**src/rtl/bnn_xnor_acc.sv**
```systemverilog
// bnn_xnor_acc: binary XNOR-popcount accumulator over two memory vectors, thresholded result written back.
module bnn_xnor_acc #(
   parameter int DATA_W = 32,
   parameter int MEM_AW = 14,
   parameter int ACC_W  = 16,
   parameter int LEN_W  = 8
) (
   input  logic                clk,
   input  logic                rst,
   input  logic                cfg_wen,
   input  logic [31:0]         cfg_addr,
   input  logic [DATA_W-1:0]   cfg_wdata,
   output logic [DATA_W-1:0]   cfg_rdata,
   output logic                mem_ren,
   output logic                mem_wen,
   output logic [DATA_W/8-1:0] mem_be,
   output logic [MEM_AW-1:0]   mem_addr,
   output logic [DATA_W-1:0]   mem_wdata,
   input  logic [DATA_W-1:0]   mem_rdata,
   output logic                busy,
   output logic                done
);
   typedef enum logic [2:0] {IDLE, RD_IN, RD_W, MAC, WR, FIN} state_t;
   localparam logic [15:0] A_IN = 16'h0008, A_W = 16'h000C, A_CTRL = 16'h0010, A_OUT = 16'h0014,
                           A_TH = 16'h0018, A_STAT = 16'h001C, A_ACC = 16'h0020;
   state_t state_q, state_d;
   logic [MEM_AW-1:0] in_base_q, w_base_q, out_addr_q, in_s_q, w_s_q, out_s_q, addr_d;
   logic [DATA_W-1:0] thresh_q, thresh_s_q, in_word_q, wdata_d;
   logic [LEN_W-1:0]  len_q, len_s_q, i_q, i_d;
   logic [ACC_W-1:0]  acc_q, acc_d;
   logic [ACC_W:0]    sum;
   logic              accum_q, go_q, busy_q, done_q, done_st_q, err_st_q, mem_ren_q, mem_wen_q;
   logic [DATA_W/8-1:0] mem_be_q;
   logic [MEM_AW-1:0] mem_addr_q;
   logic [DATA_W-1:0] mem_wdata_q;
   logic [15:0]       sel;
   logic              start, launch, last, unused_addr;
   assign sel         = cfg_addr[31:16];
   assign unused_addr = ^cfg_addr[15:0];
   assign start       = cfg_wen && sel == A_CTRL && cfg_wdata[0];
   assign launch      = start && !busy_q;
   assign last        = i_q == len_s_q - 1'b1;
   assign sum         = {1'b0, acc_q} + (ACC_W+1)'($countones(~(in_word_q ^ mem_rdata)));
   assign cfg_rdata = sel == A_IN   ? DATA_W'(in_base_q) :
                      sel == A_W    ? DATA_W'(w_base_q) :
                      sel == A_CTRL ? DATA_W'({len_q, 6'b0, accum_q, 1'b0}) :
                      sel == A_OUT  ? DATA_W'(out_addr_q) :
                      sel == A_TH   ? thresh_q :
                      sel == A_STAT ? DATA_W'({err_st_q, done_st_q, busy_q}) :
                      sel == A_ACC  ? DATA_W'(acc_q) : '0;
   always_comb begin
      state_d = state_q == IDLE  ? (go_q ? (len_s_q == '0 ? WR : RD_IN) : IDLE) :
                state_q == RD_IN ? RD_W :
                state_q == RD_W  ? MAC :
                state_q == MAC   ? (last ? WR : RD_IN) :
                state_q == WR    ? FIN : IDLE;
      i_d     = launch ? '0 : state_q == MAC ? i_q + 1'b1 : i_q;
      // saturate instead of wrapping once the sum carries out of ACC_W bits
      acc_d   = launch ? (cfg_wdata[1] ? acc_q : '0) :
                state_q == MAC ? (sum[ACC_W] ? '1 : sum[ACC_W-1:0]) : acc_q;
      addr_d  = state_d == RD_IN ? in_s_q + MEM_AW'(i_d) :
                state_d == RD_W  ? w_s_q + MEM_AW'(i_d) :
                state_d == WR    ? out_s_q : '0;
      wdata_d = '0;
      wdata_d[ACC_W-1:0] = acc_d;
      wdata_d[DATA_W-1]  = DATA_W'(acc_d) >= thresh_s_q;
   end
   always_ff @(posedge clk or posedge rst) begin
      if (rst) begin
         state_q <= IDLE;
         {in_base_q, w_base_q, out_addr_q, in_s_q, w_s_q, out_s_q} <= '0;
         {thresh_q, thresh_s_q, in_word_q, len_q, len_s_q, i_q, acc_q} <= '0;
         {accum_q, go_q, busy_q, done_q, done_st_q, err_st_q} <= '0;
         {mem_ren_q, mem_wen_q, mem_be_q, mem_addr_q, mem_wdata_q} <= '0;
      end else begin
         if (cfg_wen && sel == A_IN) in_base_q <= cfg_wdata[MEM_AW-1:0];
         if (cfg_wen && sel == A_W) w_base_q <= cfg_wdata[MEM_AW-1:0];
         if (cfg_wen && sel == A_OUT) out_addr_q <= cfg_wdata[MEM_AW-1:0];
         if (cfg_wen && sel == A_TH) thresh_q <= cfg_wdata;
         if (cfg_wen && sel == A_CTRL) {len_q, accum_q} <= {cfg_wdata[8+:LEN_W], cfg_wdata[1]};
         if (launch) {in_s_q, w_s_q, out_s_q, thresh_s_q, len_s_q} <=
            {in_base_q, w_base_q, out_addr_q, thresh_q, cfg_wdata[8+:LEN_W]};
         err_st_q  <= (start && busy_q) ? 1'b1 : (cfg_wen && sel == A_STAT && cfg_wdata[2]) ? 1'b0 : err_st_q;
         done_st_q <= state_q == FIN ? 1'b1 : start ? 1'b0 : done_st_q;
         state_q   <= state_d;
         i_q       <= i_d;
         acc_q     <= acc_d;
         go_q      <= launch;
         busy_q    <= launch || state_d != IDLE;
         done_q    <= state_q == FIN;
         in_word_q <= state_q == RD_W ? mem_rdata : in_word_q;
         mem_ren_q <= state_d == RD_IN || state_d == RD_W;
         mem_wen_q <= state_d == WR;
         mem_be_q  <= {(DATA_W/8){state_d == WR}};
         mem_addr_q  <= addr_d;
         mem_wdata_q <= state_d == WR ? wdata_d : '0;
      end
   end
   assign mem_ren   = mem_ren_q;
   assign mem_wen   = mem_wen_q;
   assign mem_be    = mem_be_q;
   assign mem_addr  = mem_addr_q;
   assign mem_wdata = mem_wdata_q;
   assign busy      = busy_q;
   assign done      = done_q;
endmodule

```
**config.mk**
```make
export PLATFORM = asap7
export DESIGN_NAME = bnn_xnor_acc
export DESIGN_NICKNAME = d
export VERILOG_FILES = /design/src/rtl/bnn_xnor_acc.sv
export SDC_FILE = /design/constraint.sdc
export NUM_CORES = 1
export LEC_CHECK = 0
export BUFFER_PORTS_ARGS = -buffer_cell BUFx3_ASAP7_75t_R
export CORE_ASPECT_RATIO = 0.8
export CORE_MARGIN = 1.5
export CORE_UTILIZATION = 45
export CORNER = WC
export CTS_CLUSTER_SIZE = 20
export DETAILED_ROUTE_END_ITERATION = 8
export GPL_TIMING_DRIVEN = 0
export PLACE_DENSITY_LB_ADDON = 0.12
export SLEW_MARGIN = 20
export SYNTH_ARGS = -nofsm -noshare
export SYNTH_HDL_FRONTEND = slang
export SYNTH_SLANG_ARGS = --single-unit
```
**constraint.sdc**
```tcl
# times in ps, capacitances in fF
create_clock -name clk -period 2660 [get_ports clk]
set_input_delay 399 -clock clk [delete_from_list [all_inputs] [get_ports clk]]
set_output_delay 399 -clock clk [all_outputs]
set_load 10 [all_outputs]
```
==> flow_metrics.py, run 1 <==
metrics = {
    "worst_setup_path": {
        "worstPathArrival_ps": 1831,
        "r2r_start": "in_word_q[0]",
        "worst_setup_path_start_kind": "input port",
        "path_class": "in2reg",
        "critPathLaunch": "mem_rdata[0]",
        "rr_worst_depth": 29,
        "end_kind": "flip-flop",
        "r2r_setup_slack_ps": 1107,
        "worstSetupEndpoint": "mem_wdata[31]",
        "cpMaxStageDelayCell": "FAx1",
        "worst_ep_required_time_ps": 2748,
        "r2r-end": "mem_wdata[31]",
        "crit_fanout": 5,
        "slowest_delay_ps": 111,
        "path_common_cell": "FAx1",
    },
    "clock_network": {
        "cts_tree": "built",
        "cts.htree.levels": 1,
        "postCtsSetupRepairBufs": 0,
        "cts_buffer_depth": 3,
        "clk_latency_ps": 125,
        "path_clk_slew_ps": 21,
        "hold_buffers": 0,
        "cts_sinks": 262,
        "cts_resized": 0,
        "clock_tree.root_cell": "BUFx8",
        "cts_buffers": 17,
    },
    "job": {
        "drv_cap": 0,
    },
    "synthesis": {
        "ys_seq_elements": 262,
        "synth-seq-area-share_pct": 46.4,
        "synth_flop_cell": "DFFASRHQNx1",
        "syn_area_um2": 214,
        "yosysMostFrequentCell": "DFFASRHQNx1",
        "yosys-top-cells-area": "DFFASRHQNx1 46%, OA21x2 7.3%, NAND2x1 6.2%",
        "netlist_instances": 1404,
        "synth.avg_cell_area_um2": 0.152,
        "synth-async-reset-ratio_pct": 100,
        "ys_warn_count": 1,
        "synth_cell_types": 43,
        "yosys.area.top_type": "DFFASRHQNx1",
        "synth.top_cell.area_share_pct": 46.4,
        "ys_top_cells_by_count": "262 x DFFASRHQNx1, 154 x OA21x2, 151 x NAND2x1",
    },
    "place": {
        "dp_hpwl_um": 4170,
        "gp_congestion": 0.582,
        "portBuffers": 152,
    },
    "die": {
        "row_count": 71,
        "core_um2": 467,
        "dieArea_um2": 616,
        "ioPinCount": 185,
        "die_w_um": 27.4,
        "initial_core_util_pct": 45.8,
        "die_height_um": 22.5,
    },
    "run_status": {
        "outcome": "finished, final reports clean",
    },
    "timing": {
        "hold_viol_final": 0,
        "setup_viol": 0,
        "fin_crit_sh_pct": 65.5,
        "slew-limit-headroom_pct": 42.5,
        "rsz0062_at_grt": "no",
        "skew_ps": 12.3,
        "finalSetupTns_ps": 0,
        "worstMarginPinSlew_ps": 184,
        "fmax_ghz": 0.574,
        "period_needed_ps": 1743,
        "slew_violations": 0,
    },
    "grt": {
        "first_global_vias": 13500,
        "grt_use_total_pct": 10.1,
        "use_m4_pct": 3.25,
        "busiest_layer": "M2",
        "grt_use_m2_pct": 25.8,
        "grt.m3_usage_pct": 18.6,
        "grt_max_degree": 32,
        "grt_pass1_wl_um": 7910,
        "overflow": 0,
    },
    "final_layout": {
        "final_nets": 1993,
        "syn2layout_area_growth_pct": 18.0,
        "drive_above_1_share_pct": 35.5,
        "seq_area_um2": 99.3,
        "fillCellCount": 2487,
        "n_antenna_cell": 0,
        "multi_input_area_um2": 101,
    },
    "detailed_routing": {
        "vias": 15300,
        "drtPass1Iterations": 4,
        "drc_errors": 0,
        "via_per_inst": 7.60,
        "wl_per_cell_um": 2.65,
        "detail-route-antenna-nets": 0,
        "drtIter0Drc": 324,
        "wl_m3_um": 2370,
        "drt_wl_total_um": 5310,
        "wl_m4_um": 684,
        "wl_m2_um": 2050,
    },
    "min_path": {
        "hold_class": "reg2reg",
        "worstHoldStart": "thresh_s_q[27]",
    },
}
how the worst min path moves through the flow:
| stage | endpoint | cells past startpoint | slack (ps) |
|---|---|---|---|
| floorplan | thresh_s_q[19] | 1 | 79 |
| global placement | thresh_s_q[21] | 1 | 83 |
| detailed placement | thresh_s_q[27] | 1 | 84 |
| CTS | thresh_s_q[27] | 1 | 83 |
| global route | thresh_s_q[19] | 1 | 86 |
| finish | thresh_s_q[27] | 1 | 83 |
logic make-up after synthesis:
group / share of synthesized area (%)
simple gates: 16.5
compound gates: 19.3
flops: 46.4
buf+inv: 6.48
xor+xnor: 6.68
fa+ha+maj: 4.59
other cells: 0.0409
critical path: cells and delay by family:
kind	cells	cell delay (ps)
AO/OA/AOI/OAI	4	131
buffers and inverters	10	305
XOR/XNOR	2	96
adder cells (fa/ha/maj)	10	696
AND/OR/NAND/NOR	4	199
layout by cell type (no fill, tap or decap), drive strengths merged, types with 15 or more instances in the layout:
cell | netlist | routed
OAI21 | 17 | 17
AO21 | 46 | 46
NOR2 | 33 | 33
OR3 | 38 | 38
MAJ | 22 | 22
AND2 | 35 | 35
TIEHI | 1 | 262
OR4 | 19 | 19
OA211 | 17 | 17
XNOR2 | 47 | 47
INV | 133 | 136
FA | 34 | 34
AOI21 | 73 | 73
DFFASRHQN | 262 | 262
OR2 | 15 | 15
AND3 | 78 | 78
XOR2 | 42 | 42
TIELO | 1 | 15
OA21 | 154 | 154
BUF | 107 | 290
NAND2 | 152 | 152
state kept, by name, summed over array words and instances, names as in the netlist, 14 cells and up:
name,count
out_s_q,14
thresh_s_q,32
acc_q,16
out_addr_q,14
in_base_q,14
mem_addr,14
mem_wdata,17
thresh_q,32
w_base_q,14
w_s_q,14
in_s_q,14
in_word_q,32
layer usage:
| metal | up-vias | part of all wire, % |
|---|---|---|
| M7 | - | 0 |
| M6 | 2 | 0.094 |
| M5 | 4 | 3.8 |
| M4 | 152 | 13 |
| M3 | 1110 | 45 |
| M2 | 8739 | 39 |
| M1 | 5254 | - |
final cells by class:
class,instances,area share [%]
clock inverters,3,0.121
tie cells,277,4.80
plain buffers,107,3.19
clock buffers,21,2.27
multi-input cells,900,39.9
repair buffers,162,6.47
inverters,133,2.32
well taps,142,1.64
flip-flops and latches,262,39.3
per-stage QoR:
step	hold slack, ps	utilization (%)	setup WS [ps]	instances	instance area (um^2)
finish	82.6	54.1	917	2007	253
global route	86.2	54.1	840	2007	253
CTS	83.3	54.1	911	2007	253
detailed placement	83.5	52.8	788	1983	246
global placement	82.6	52.1	557	1973	243
floorplan	78.7	-	920	1679	226
Power of run 1 is left out: the tool's default activity adds up to more than one toggle a clock period on the data nets, which glitch-free logic cannot reach.
==> inputs of run 2 (changes only) <==
Clock period 2660 ps to 1569 ps, I/O delays scaled along.
==> run 2 against run 1 <==
Sequential share of layout area down 0.18 points. Wire length up 0.19%. Critical path type unchanged. Global-route usage about the same. Clock skew up 2.6 ps. Via count up 0.23%. Final cell count up 0.50%. Register-to-register slack worse by 1000 ps. Core utilization up 0.24 points. Die area unchanged.
==> flow_metrics.py, run 2 (synthesized netlist as in run 1, its figures left out) <==
metrics = {
    "worst_setup_path": {
        "r2r_start": "in_word_q[14]",
        "rr_worst_depth": 27,
        "end_kind": "flip-flop",
        "worst_setup_path_start_kind": "input port",
        "r2r-end": "mem_wdata[31]",
        "worstPathArrival_ps": 1622,
        "r2r_setup_slack_ps": 82,
        "path_class": "in2reg",
        "worst_ep_required_time_ps": 1679,
        "crit_fanout": 3,
    },
    "clock_network": {
        "cts_sinks": 262,
        "cts_buffer_depth": 3,
        "cts_tree": "built",
        "cts_buffers": 17,
        "cts.htree.levels": 1,
        "path_clk_slew_ps": 23,
        "clock_tree.root_cell": "BUFx8",
        "clk_latency_ps": 128,
        "hold_buffers": 0,
    },
    "timing": {
        "skew_ps": 15.0,
        "slew-limit-headroom_pct": 42.2,
        "setup_viol": 0,
        "hold_viol_final": 0,
        "worstMarginPinSlew_ps": 185,
        "rsz0062_at_grt": "yes",
        "fmax_ghz": 0.661,
        "fin_crit_sh_pct": 96.4,
        "period_needed_ps": 1512,
        "slew_violations": 0,
        "finalSetupTns_ps": 0,
    },
    "final_layout": {
        "syn2layout_area_growth_pct": 18.6,
        "final_util_pct": 54.3,
        "n_antenna_cell": 0,
        "final_nets": 2001,
        "mostFrequentLayoutCells": "262 x DFFASRHQNx1, 262 x TIEHIx1, 154 x OA21x2, 151 x NAND2x1, 150 x BUFx3",
        "fillCellCount": 2451,
        "drive_above_1_share_pct": 35.9,
    },
    "die": {
        "core_um2": 467,
        "dieArea_um2": 616,
        "die_height_um": 22.5,
        "ioPinCount": 185,
        "die_w_um": 27.4,
        "row_count": 71,
        "initial_core_util_pct": 45.8,
    },
    "detailed_routing": {
        "vias": 15300,
        "drc_errors": 0,
        "drtPass1Iterations": 4,
        "drt_wl_total_um": 5320,
        "wl_per_cell_um": 2.64,
        "detail-route-antenna-nets": 0,
        "drtIter0Drc": 362,
        "via_per_inst": 7.58,
    },
    "grt": {
        "overflow": 0,
        "first_global_vias": 13300,
        "grt_pass1_wl_um": 7940,
        "grt_max_degree": 34,
        "grt_use_total_pct": 10.2,
    },
    "power": {
        "p_per_area_nw_per_um2": 5150,
        "max-vdd-ir-drop_v": 0.0140,
        "leakage_uw": 2.96,
    },
    "run_status": {
        "outcome": "finished, final reports clean",
    },
    "min_path": {
        "hold_class": "reg2reg",
        "holdPathStages": 1,
        "worstHoldStart": "thresh_s_q[28]",
        "min_to": "thresh_s_q[28]",
    },
    "place": {
        "dp_hpwl_um": 4160,
        "gp_congestion": 0.586,
        "portBuffers": 152,
    },
    "job": {
        "drv_cap": 0,
    },
}
run 2: cell types whose count changed in the layout (fill, tap and decap cells not counted), sizes merged:
| cell | previous run | this run |
|---|---|---|
| BUF | 290 | 300 |
run 2: final cells by class:
type / instances / area, um^2 / share of cell area, %
Tap cell: 142 / 4.14 / 1.63
Clock inverter: 3 / 0.292 / 0.115
Multi-Input combinational cell: 900 / 101 / 39.7
Timing Repair Buffer: 172 / 17.5 / 6.91
Sequential cell: 262 / 99.3 / 39.2
Inverter: 133 / 5.86 / 2.31
Buffer: 105 / 7.87 / 3.10
Clock buffer: 23 / 5.86 / 2.31
Tie cell: 277 / 12.1 / 4.78
run 2: metal layers:
metal  share of wire [%]  wire [um]  track usage [%]
M7                     0          0                0
M3                    44       2330             18.3
M4                    13        672             2.81
M5                   2.8        151             1.72
M2                    41       2170             27.3
M6                     0          0                0
run 2: through the flow:
step / total power, uW / cells / instance area (um^2) / worst slack [ps] / hold WS, ps
after CTS: 1270 / 2012 / 253 / 1.19 / 83.0
final: 1310 / 2017 / 254 / 56.9 / 82.7
after detailed placement: 1120 / 1983 / 247 / -140 / 83.3
after global routing: 1340 / 2017 / 254 / -6.54 / 84.7
after floorplan: 1070 / 1679 / 226 / 4.67 / 78.7
after global placement: 1120 / 1973 / 243 / -385 / 82.7
run 2: where the power goes:
group          leakage (uW)  switching (uW)  internal (uW)  total, uW
logic                  2.13             491            526       1020
registers             0.703            15.3            155        171
clock network         0.129            54.6           61.5        116
run 2: how the worst max path moves through the flow:
stage	startpoint	endpoint	slack (ps)	cells past startpoint
3_5_place_dp	mem_rdata[2]	mem_wdata[31]	-140	30
4_1_cts	mem_rdata[4]	mem_wdata[31]	1	29
5_1_grt	mem_rdata[12]	mem_wdata[31]	-7	28
3_3_place_gp	rst	thresh_q[19]	-385	2
6_report	mem_rdata[10]	mem_wdata[31]	57	28
2_1_floorplan	mem_rdata[2]	mem_wdata[31]	5	29
run 2: repair_timing:
item	in CTS	in global routing
endpoints found under the setup margin	1	1
gates resized for setup	0	8
setup buffers	3	7
pin swaps	12	24
run 2: worst max-delay path: stages:
cell and delay [ps]:
BUFx6f 17, XNOR2x2 54, FAx1 118, FAx1 82, INVx1 34, FAx1 65
INVx1 30, FAx1 69, INVx1 32, FAx1 69, INVx1 31, FAx1 110
FAx1 47, INVx1 34, FAx1 43, INVx1 29, MAJx2 47, MAJx2 52
BUFx6f 32, OAI22x1 32, XNOR2x2 62, AO221x1 48, OAI21x1 21, XOR2x2 50
OA211x2 53, AO21x1 39, AO21x1 36, AO32x1 46
(Power assumes the default switching activity.)
==> inputs of run 3 (changes only) <==
==> constraint.sdc (replaced) <==
# times in ps, capacitances in fF
create_clock -name clk -period 1569 [get_ports clk]
set_input_delay 78.45 -clock clk [delete_from_list [all_inputs] [get_ports clk]]
set_output_delay 78.45 -clock clk [all_outputs]
set_load 10 [all_outputs]
==> run 3 against run 2 <==
Final area increased by 1.7%. Clock power hardly changed. Largest power group unchanged. Final cell count grew 3.1%. First-iteration DRC count up 3.0%. Count of clock-buffer cells in the layout is 2 lower.
==> flow_metrics.py, run 3 (synthesized netlist as in run 1, its figures left out) <==
metrics = {
    "power": {
        "p_clk_share_pct": 9.1,
        "switchingPower_uw": 554,
        "swShare_pct": 43.4,
        "p_int_uw": 719,
        "max-vdd-ir-drop_v": 0.0109,
        "p_seq_share_pct": 13.4,
        "leakage_uw": 3.01,
        "comb_power_share_pct": 77.6,
        "p_per_area_nw_per_um2": 4940,
    },
    "clock_network": {
        "cts.htree.levels": 1,
        "cts_buffer_depth": 3,
        "cts_sinks": 262,
        "path_clk_slew_ps": 22,
        "cts_tree": "built",
        "clk_latency_ps": 125,
        "cts_buffers": 17,
        "clock_tree.root_cell": "BUFx8",
    },
    "grt": {
        "overflow": 0,
        "grt_use_total_pct": 10.2,
        "grt_pass1_wl_um": 7980,
        "first_global_vias": 13800,
        "grt_max_degree": 32,
    },
    "timing": {
        "hold_viol_final": 0,
        "timing.hold.ws_ps": 8.34,
        "slew_violations": 0,
        "setup_viol": 0,
        "finalSetupTns_ps": 0,
        "period_needed_ps": 1500,
        "skew_ps": 12.0,
        "worstMarginPinSlew_ps": 186,
        "slew-limit-headroom_pct": 41.8,
        "fin_crit_sh_pct": 95.6,
        "fmax_ghz": 0.667,
    },
    "job": {
        "drv_cap": 0,
    },
    "detailed_routing": {
        "drtIter0Drc": 373,
        "wl_m4_um": 707,
        "wl_per_cell_um": 2.57,
        "wl_m2_um": 2030,
        "vias": 15600,
        "drc_errors": 0,
        "via_per_inst": 7.50,
        "wl_m3_um": 2390,
        "drtPass1Iterations": 4,
        "drt_wl_total_um": 5340,
        "detail-route-antenna-nets": 0,
    },
    "place": {
        "portBuffers": 152,
        "dp_hpwl_um": 4170,
        "dpl.cell_count": 1983,
        "gp_congestion": 0.582,
        "placed_cell_area_um2": 246,
    },
    "worst_setup_path": {
        "worst_setup_path_start_kind": "flip-flop",
        "worst_ep_required_time_ps": 1658,
        "slowest_delay_ps": 106,
        "path_common_cell": "FAx1",
        "cpMaxStageDelayCell": "FAx1",
        "end_kind": "flip-flop",
        "worstPathArrival_ps": 1589,
        "crit_fanout": 4,
        "path_class": "reg2reg",
    },
    "die": {
        "die_w_um": 27.4,
        "ioPinCount": 185,
        "die_height_um": 22.5,
        "row_count": 71,
        "core_um2": 467,
        "initial_core_util_pct": 45.8,
        "dieArea_um2": 616,
    },
    "run_status": {
        "outcome": "finished, final reports clean",
    },
    "final_layout": {
        "drive_above_1_share_pct": 38.0,
        "final_util_pct": 55.2,
        "finish.instance_area_um2": 258,
        "n_antenna_cell": 0,
        "stdcell_count": 2080,
        "mostFrequentLayoutCells": "262 x DFFASRHQNx1, 262 x TIEHIx1, 175 x BUFx2, 154 x OA21x2, 154 x BUFx3",
        "syn2layout_area_growth_pct": 20.5,
        "final_nets": 2066,
    },
    "min_path": {
        "hold_class": "in2reg",
    },
}
==> run 3: worst max-delay path, delay by kind of cell, from the launching register on <==
family,cells,cell delay [ps]
buf+inv,8,254
fa+ha+maj,10,677
xor+xnor,2,119
compound gates,5,169
flops,1,96
simple gates,3,145
==> run 3: final timing paths <==
check                                  to  slack [ps]      startpoint  depth (start not counted)
max                         mem_wdata[31]          69   in_word_q[24]                         28
min                               accum_q           8    cfg_wdata[1]                          2
max reg2reg                 mem_wdata[31]          69   in_word_q[24]                         28
min reg2reg                thresh_s_q[27]          82  thresh_s_q[27]                          1
max in group asynchronous  thresh_s_q[22]        1220             rst                         10
min in group asynchronous   in_word_q[24]          18             rst                          4
==> run 3: routing by layer <==
metal | up-vias | track usage [%] | part of all wire, %
M7 | - | 0 | 0
M6 | 2 | 0 | 0.13
M5 | 6 | 2.29 | 3.8
M4 | 168 | 3.19 | 13
M3 | 1182 | 18.9 | 45
M2 | 8837 | 25.9 | 38
M1 | 5399 | - | -
==> run 3: area by class of cell <==
| type | count | area, um^2 |
|---|---|---|
| fill | 2485 | 209 |
| multi-input combinational | 900 | 101 |
| sequential | 262 | 99.3 |
| timing repair buffer | 236 | 21.7 |
| tie | 277 | 12.1 |
| buffer | 106 | 7.96 |
| inverter | 133 | 5.86 |
| clock buffer | 21 | 5.74 |
| tap | 142 | 4.14 |
| clock inverter | 3 | 0.306 |
==> run 3: timing repair <==
item / CTS / global route
resized for setup: 0 / 1
setup buffers: 0 / 9
setup endpoints to repair: 0 / 1
hold buffers: 65 / 0
hold endpoints to repair: 127 / 0
==> run 3: power groups by stage <==
stage	combinational (uW)	sequential, uW	clock [uW]
after global routing	1010	172	122
after global placement	950	177	0
after CTS	951	171	117
final	989	171	115
after floorplan	892	174	0
after detailed placement	946	173	0
==> run 3: through the flow <==
stage / setup slack [ps] / total power [uW]
final: 69.5 / 1280
after global routing: -0.337 / 1300
after CTS: 4.08 / 1240
after detailed placement: 17.1 / 1120
after global placement: -213 / 1130
after floorplan: 122 / 1070
